===== src/rtl/ahb_pkg.sv =====
// Shared AHB encodings: transfer types, response codes and default-slave state.
package ahb_pkg;

  localparam logic [1:0] HTRANS_IDLE   = 2'b00;
  localparam logic [1:0] HTRANS_BUSY   = 2'b01;
  localparam logic [1:0] HTRANS_NONSEQ = 2'b10;
  localparam logic [1:0] HTRANS_SEQ    = 2'b11;

  localparam logic [1:0] HRESP_OKAY    = 2'b00;
  localparam logic [1:0] HRESP_ERROR   = 2'b01;
  localparam logic [1:0] HRESP_RETRY   = 2'b10;
  localparam logic [1:0] HRESP_SPLIT   = 2'b11;

  typedef enum logic [1:0] {
    DS_IDLE = 2'd0,
    DS_ERR1 = 2'd1,
    DS_ERR2 = 2'd2
  } ds_state_e;

  // True for transfers that need a response (NONSEQ or SEQ).
  function automatic logic is_active(input logic [1:0] trans);
    return (trans == HTRANS_NONSEQ) || (trans == HTRANS_SEQ);
  endfunction

endpackage


===== src/rtl/ahb_default_slave.sv =====
// Default slave: answers unmapped NONSEQ/SEQ with the two-cycle ERROR response.
module ahb_default_slave
  import ahb_pkg::*;
(
  input  logic       hclk,
  input  logic       hreset,
  input  logic       accept,
  input  logic [1:0] htrans,
  output logic       hready,
  output logic [1:0] hresp
);

  ds_state_e state, state_nxt;

  always_ff @(posedge hclk) begin
    if (hreset) state <= DS_IDLE;
    else        state <= state_nxt;
  end

  always_comb begin
    state_nxt = state;
    case (state)
      DS_IDLE: if (accept && is_active(htrans)) state_nxt = DS_ERR1;
      DS_ERR1: state_nxt = DS_ERR2;
      DS_ERR2: state_nxt = (accept && is_active(htrans)) ? DS_ERR1 : DS_IDLE;
      default: state_nxt = DS_IDLE;
    endcase
  end

  always_comb begin
    hready = 1'b1;
    hresp  = HRESP_OKAY;
    case (state)
      DS_ERR1: begin hready = 1'b0; hresp = HRESP_ERROR; end
      DS_ERR2: begin hready = 1'b1; hresp = HRESP_ERROR; end
      default: begin hready = 1'b1; hresp = HRESP_OKAY;  end
    endcase
  end

endmodule


===== src/rtl/ahb_resp_mux.sv =====
// Slave-to-master response mux with data-phase select register.
// Define AHB_DEFAULT_SLAVE_EN to answer unmapped NONSEQ/SEQ with ERROR.
module ahb_resp_mux
  import ahb_pkg::*;
#(
  parameter int unsigned NUM_SLAVES = 3,
  parameter int unsigned DATA_W     = 32
) (
  input  logic                         hclk,
  input  logic                         hreset,
  input  logic [NUM_SLAVES-1:0]        hsel_s,
  input  logic [1:0]                   htrans,
  input  logic [NUM_SLAVES*DATA_W-1:0] hrdata_s,
  input  logic [NUM_SLAVES-1:0]        hready_s,
  input  logic [2*NUM_SLAVES-1:0]      hresp_s,
  output logic [DATA_W-1:0]            hrdata,
  output logic                         hready,
  output logic [1:0]                   hresp,
  output logic [NUM_SLAVES-1:0]        hsel_dp
);

  logic [NUM_SLAVES-1:0] sel_dp;
  logic [NUM_SLAVES-1:0] sel_low;

  // Isolate the lowest set bit so overlapping decodes resolve to one slave.
  assign sel_low = hsel_s & (~hsel_s + NUM_SLAVES'(1));

  always_ff @(posedge hclk) begin
    if (hreset)      sel_dp <= '0;
    else if (hready) sel_dp <= sel_low;
  end

  assign hsel_dp = sel_dp;

`ifdef AHB_DEFAULT_SLAVE_EN
  logic       def_dp;
  logic       ds_accept;
  logic       ds_hready;
  logic [1:0] ds_hresp;

  always_ff @(posedge hclk) begin
    if (hreset)      def_dp <= 1'b0;
    else if (hready) def_dp <= (hsel_s == '0) && is_active(htrans);
  end

  assign ds_accept = hready && (hsel_s == '0);

  ahb_default_slave u_default_slave (
    .hclk   (hclk),
    .hreset (hreset),
    .accept (ds_accept),
    .htrans (htrans),
    .hready (ds_hready),
    .hresp  (ds_hresp)
  );
`else
  logic unused_htrans;
  assign unused_htrans = ^htrans;
`endif

  // Data-phase routing; an empty select answers OKAY with zero data.
  always_comb begin
    hrdata = '0;
    hready = 1'b1;
    hresp  = HRESP_OKAY;
`ifdef AHB_DEFAULT_SLAVE_EN
    if (def_dp) begin
      hready = ds_hready;
      hresp  = ds_hresp;
    end
`endif
    for (int i = 0; i < int'(NUM_SLAVES); i++) begin
      if (sel_dp[i]) begin
        hrdata = hrdata_s[i*DATA_W +: DATA_W];
        hready = hready_s[i];
        hresp  = hresp_s[2*i +: 2];
      end
    end
  end

endmodule

===== config.mk =====
export PLATFORM = asap7
export DESIGN_NAME = ahb_resp_mux
export DESIGN_NICKNAME = d
export VERILOG_FILES = /design/src/rtl/ahb_pkg.sv /design/src/rtl/ahb_default_slave.sv /design/src/rtl/ahb_resp_mux.sv
export SDC_FILE = /design/constraint.sdc
export NUM_CORES = 1
export LEC_CHECK = 0
export BUFFER_PORTS_ARGS = -buffer_cell BUFx2_ASAP7_75t_R
export CORE_ASPECT_RATIO = 2
export CORE_MARGIN = 1
export CORE_UTILIZATION = 35
export CORNER = WC
export DETAILED_ROUTE_END_ITERATION = 8
export GPL_ROUTABILITY_DRIVEN = 0
export GPL_TIMING_DRIVEN = 0
export PLACE_DENSITY = 0.95
export SLEW_MARGIN = 15
export SYNTH_ARGS = -nofsm -noshare
export SYNTH_HDL_FRONTEND = slang
export SYNTH_HIERARCHICAL = 1
export SYNTH_MINIMUM_KEEP_SIZE = 0
export SYNTH_SLANG_ARGS = --single-unit

===== constraint.sdc =====
# times in ps, capacitances in fF
create_clock -name hclk -period 930 [get_ports hclk]
set_clock_uncertainty 10 [all_clocks]
set_input_delay 186 -clock hclk [delete_from_list [all_inputs] [get_ports hclk]]
set_output_delay 186 -clock hclk [all_outputs]
set_load 2 [all_outputs]

==> results.ini, run 1 <==
[global_route]
grt-ovfl-total = 0
grt_pass1_wl_um = 906
grt_start_max_net_pins = 11
gr-usage-m4 = 0.0603
busiest_layer = M2
m3_usage = 0.173
gr-usage-all-layers = 0.101
grt_util_m2 = 0.233
grt_pass1_vias = 1936

[yosys]
synth_top_flop_cell = DFFHQNx1
yosysWarnings = 32
async_reset_ff_frac = 0
syn_inst = 110
synth.distinct_cells = 21
ys_ff_latch = 3
synth_area_per_cell_sq_um = 0.121
syn_nets = 222
ys_seq_area_frac = 0.0656
synthesis.area_sq_um = 13.3

[clock_tree]
clockRootBuffer = BUFx2
h-tree-depth = 1
insertion_delay_ps = 52
cts_hold_buf = 0
postCtsResizedCells = 0
cts_tree = built
clockBufferDepth = 2
cts.clk_slew.worst_paths_ps = 16
cts_setup_buffers = 0
cts_sinks = 3
cts_buffers = 3

[route]
ant_nets = 0
drtPass1Iterations = 4
wire_per_inst_um = 1.80
vias = 1973
drt-total-wl_um = 585
wl_m2_um = 211
wl_m3_um = 225
viasPerCell = 6.07
drt-initial-drc-count = 88
wl_m4_um = 116
drc = 0

[floorplanning]
die_y_um = 10.7
initial_utilization = 0.357
io_pins = 150
chipWidth_um = 6.36
rows = 32
die-area_sq_um = 68.2
core_area_sq_um = 37.3

[setup_path]
path_depth = 6
worstReg2RegStart = hsel_dp[1]
worst-setup-path-type = reg -> out
worstPathArrival_ps = 369
cp.required_ps = 734
cp_top_family = buffers and inverters
crit_slowest_cell = DFFHQNx1
crit_buf_inv = 4
start_kind = flop
rr_worst_depth = 5
crit_start = hsel_dp[1]
end_kind = primary output
slowest_delay_ps = 96
cp_common_cell = BUFx2
path_max_fanout = 10
worstPathCellList = INVx2 -> BUFx6f -> BUFx2 -> AO221x1 -> OA21x2 -> BUFx2

[sta]
finalHoldViolCount = 0
slew_headroom = 0.787
tightestPinTransition_ps = 68.1
fin_crit_sh = 0.608
fin_crit_ps = 565
rsz0062_at_grt = false
fmax_mhz = 1770
setup-tns-final_ps = 0
setup_viol = 0
slew_violations = 0

[placement]
io_buffers = 147
dp_hpwl_um = 514
dpl-instance-area_sq_um = 25.9

[finish]
fillers = 216
layout-drive-gt1-share = 0.805
largest_reg_flops = 3
design_area_sq_um = 26.2
diodes = 0
syn_to_final_growth_pct = 96.6
fin_nets = 374

[power]
ir_drop_mv = 0.446
p_per_area_nw_per_um2 = 1310
leakage_uw = 0.357

[hold_path]
hp-start = hsel_dp[0]
hp-class = reg -> reg
worstHoldPathCells = 2

[run]
cap_violations = 0

[run_status]
status = complete, no violations

Yosys cell counts, types with 3 or more instances:
cell type,instances,area share
AO221x1,35,0.38
DFFHQNx1,3,0.066
BUFx2,7,0.038
INVx1,4,0.013
OA21x2,35,0.27
BUFx4f,4,0.035
report_power, final:
group / leakage [uW] / switching, uW / internal, uW
Clock: 0.00377 / 1.70 / 3.34
Sequential: 0.00813 / 0.203 / 3.26
Combinational: 0.345 / 9.83 / 15.6
cell families after synthesis:
group / share of synthesized area
flops: 0.0656
simple gates: 0.0733
compound gates: 0.698
buf+inv: 0.163
area by class of cell:
| class | instances | area (sq um) | share of cell area |
|---|---|---|---|
| Timing Repair Buffer | 147 | 10.7 | 0.409 |
| Multi-Input combinational cell | 85 | 10.3 | 0.392 |
| Tap cell | 64 | 1.87 | 0.0712 |
| Buffer | 15 | 1.79 | 0.0684 |
| Sequential cell | 3 | 0.875 | 0.0334 |
| Inverter | 7 | 0.379 | 0.0145 |
| Clock buffer | 4 | 0.292 | 0.0111 |
path summary, 6_finish.rpt:
kind | endpoint | slack, ps
max | hrdata[19] | 365
min | hsel_dp[0] | 118
max reg2reg | hsel_dp[0] | 631
min reg2reg | hsel_dp[0] | 118
metal layers:
metal / vias up / part of all wire
M1: 762 / -
M5: 0 / 0.056
M4: 39 / 0.20
M7: - / 0
M3: 240 / 0.38
M6: 0 / 0
M2: 932 / 0.36
cells in the final DEF (no fill, tap or decap), types with 3 or more instances in the layout:
master    netlist  routed
BUFx4f          4       4
INVx1           4       4
AO221x1        35      35
BUFx2           7     158
DFFHQNx1        3       3
OA21x2         35      35
worst reg2reg max path, stage delays in order (launching register included):
cell	delay (ps)
DFFHQNx1	95
INVx2	22
BUFx6f	34
OR3x1	50
AO221x1	50
AOI21x1	18
through the flow:
stage                     setup slack (ps)  cells   util  hold slack [ps]  total power, uW
after floorplan                        462    110      -              109             17.8
after global placement                 401    321  0.694              115             29.0
after detailed placement               400    321  0.694              118             29.4
after CTS                              366    325  0.702              118             34.4
after global routing                   354    325  0.702              123             35.6
final                                  365    325  0.702              118             34.3
No activity file was read; power rests on OpenSTA's default activity.
==> run 2: changes to the inputs <==
--- a/config.mk
+++ b/config.mk
@@ -8,12 +8,12 @@
 export BUFFER_PORTS_ARGS = -buffer_cell BUFx2_ASAP7_75t_R
 export CORE_ASPECT_RATIO = 2
 export CORE_MARGIN = 1
-export CORE_UTILIZATION = 35
+export CORE_UTILIZATION = 30
 export CORNER = WC
 export DETAILED_ROUTE_END_ITERATION = 8
 export GPL_ROUTABILITY_DRIVEN = 0
 export GPL_TIMING_DRIVEN = 0
-export PLACE_DENSITY = 0.95
+export PLACE_DENSITY = 0.91
 export SLEW_MARGIN = 15
 export SYNTH_ARGS = -nofsm -noshare
 export SYNTH_HDL_FRONTEND = slang
==> constraint.sdc (replaced) <==
# times in ps, capacitances in fF
create_clock -name hclk -period 460 [get_ports hclk]
set_clock_uncertainty 10 [all_clocks]
set_input_delay 92 -clock hclk [delete_from_list [all_inputs] [get_ports hclk]]
set_output_delay 92 -clock hclk [all_outputs]
set_load 2 [all_outputs]
==> results.ini, run 2 (synthesized netlist as in run 1, its figures left out) <==
[run_status]
status = complete, no violations

[global_route]
grt_start_max_net_pins = 11  ; unchanged
grt_pass1_wl_um = 884  ; -2.4%
gr-usage-all-layers = 0.0888  ; -0.0127
grt-ovfl-total = 0  ; unchanged
grt_pass1_vias = 2055  ; +6.1%

[power]
seqPwrFrac = 0.099  ; -0.002
swShare = 0.340  ; -0.00160
power.net_switching_uw = 23.7  ; +100%
power_frac_clock = 0.146  ; about the same
leakage_uw = 0.368  ; +3.3%
p_per_area_nw_per_um2 = 2600  ; +98%
ir_drop_mv = 0.724  ; +62%
intPower_uw = 45.5  ; +100%
p_comb_frac = 0.755  ; +0.003

[finish]
final_common_cell = BUFx2
largest_reg_flops = 3  ; unchanged
layout_common_cells = 162 x BUFx2, 35 x OA21x2, 35 x AO221x1
fin_nets = 379  ; +1.3%
finalNonFillerCells = 334  ; +2.8%
layout-drive-gt1-share = 0.808  ; +0.00367
diodes = 0  ; unchanged
syn_to_final_growth_pct = 101

[route]
wire_per_inst_um = 1.78  ; -0.86%
vias = 1989  ; +0.81%
drt-total-wl_um = 596  ; +1.9%
ant_nets = 0  ; unchanged
drtPass1Iterations = 4  ; unchanged
drc = 0  ; unchanged
viasPerCell = 5.96  ; -1.9%
drt-initial-drc-count = 65  ; -26%

[clock_tree]
h-tree-depth = 1  ; unchanged
insertion_delay_ps = 51  ; about the same
cts_buffers = 3  ; unchanged
cts_tree = built
clockRootBuffer = BUFx2
cts.clk_slew.worst_paths_ps = 16  ; about the same
cts_hold_buf = 0  ; unchanged
cts_sinks = 3  ; unchanged
clockBufferDepth = 2  ; unchanged

[setup_path]
cp.required_ps = 358  ; -376 ps
worst-setup-path-type = reg -> out
worstPathArrival_ps = 346  ; -24 ps
start_kind = flop
path_max_fanout = 10  ; unchanged
end_kind = primary output

[sta]
slew_headroom = 0.819  ; +0.0318
setup-tns-final_ps = 0  ; unchanged
fin_crit_ps = 448
fin_crit_sh = 0.973
setup_viol = 0  ; unchanged
tightestPinTransition_ps = 57.9  ; -10.2 ps
fmax_mhz = 2230
rsz0062_at_grt = false
slew_violations = 0  ; unchanged
finalHoldViolCount = 0  ; unchanged

[floorplanning]
die_y_um = 11.4  ; +6.5%
core_area_sq_um = 42.6  ; +14%
die-area_sq_um = 76.7  ; +12%
io_pins = 150  ; unchanged
chipWidth_um = 6.71  ; +5.5%
initial_utilization = 0.313  ; -0.0444
rows = 34  ; +6.3%

[placement]
dp_cells = 325  ; +1.2%
dp_hpwl_um = 520  ; +1.2%
io_buffers = 147  ; unchanged

[run]
cap_violations = 0  ; unchanged

[hold_path]
hp-class = in -> reg

[run 2: cell count changes in the layout (fill, tap and decap cells not counted)]
cell	delta
BUFx2	+4
BUFx6f	+2
BUFx4f	-1
[run 2: through the flow]
| stage | utilization | area [sq um] | setup WS [ps] | total power (uW) | hold slack [ps] |
|---|---|---|---|---|---|
| 2_1_floorplan | - | 13.3 | 90.4 | 35.9 | 73.3 |
| 3_3_place_gp | 0.610 | 26.0 | 45.6 | 58.5 | 102 |
| 3_5_place_dp | 0.610 | 26.0 | 43.2 | 59.0 | 102 |
| 4_1_cts | 0.619 | 26.4 | 3.29 | 69.4 | 46.0 |
| 5_1_grt | 0.628 | 26.8 | 1.25 | 72.4 | 45.2 |
| 6_report | 0.628 | 26.8 | 12.3 | 69.6 | 47.0 |
[run 2: layer usage]
layer / track usage / vias up / routed length [um]
M4: 0.0460 / 79 / 104
M5: 0.0880 / 0 / 96
M2: 0.134 / 944 / 142
M3: 0.170 / 194 / 253
M7: 0 / - / 0
M6: 0 / 0 / 0
M1: - / 772 / -
[run 2: what timing repair did]
item                       CTS  global route
setup buffers                1             4
setup endpoints to repair   10            24
gates resized for setup      1             3
[run 2: critical path, stage by stage (launching register included)]
cell and delay, ps:
DFFHQNx1 77, BUFx6f 33, INVx3 14, BUFx12f 29
BUFx12f 29, AO221x1 48, OA21x2 28, BUFx2 33
[run 2: cell type report]
| type | count | area [sq um] |
|---|---|---|
| clock buffer | 4 | 0.292 |
| fill | 253 | 15.8 |
| multi-input combinational | 85 | 10.3 |
| tap | 68 | 1.98 |
| buffer | 15 | 1.90 |
| timing repair buffer | 152 | 11.1 |
| sequential | 3 | 0.875 |
| inverter | 7 | 0.379 |
[run 2: worst paths after layout]
kind | start | endpoint | slack (ps) | depth (start not counted)
setup / recovery | hsel_dp[2] | hrdata[23] | 12 | 7
hold / removal | hreset | hsel_dp[0] | 47 | 2
setup reg to reg | hsel_dp[0] | hsel_dp[1] | 152 | 5
hold reg to reg | hsel_dp[0] | hsel_dp[0] | 133 | 3
[run 2: power groups by stage]
stage	combinational (uW)	clock [uW]	sequential, uW
6_report	52.6	10.1	6.91
5_1_grt	54.8	10.7	6.92
4_1_cts	52.2	10.2	6.99
2_1_floorplan	28.8	0	7.12
3_5_place_dp	51.9	0	7.15
3_3_place_gp	51.4	0	7.15
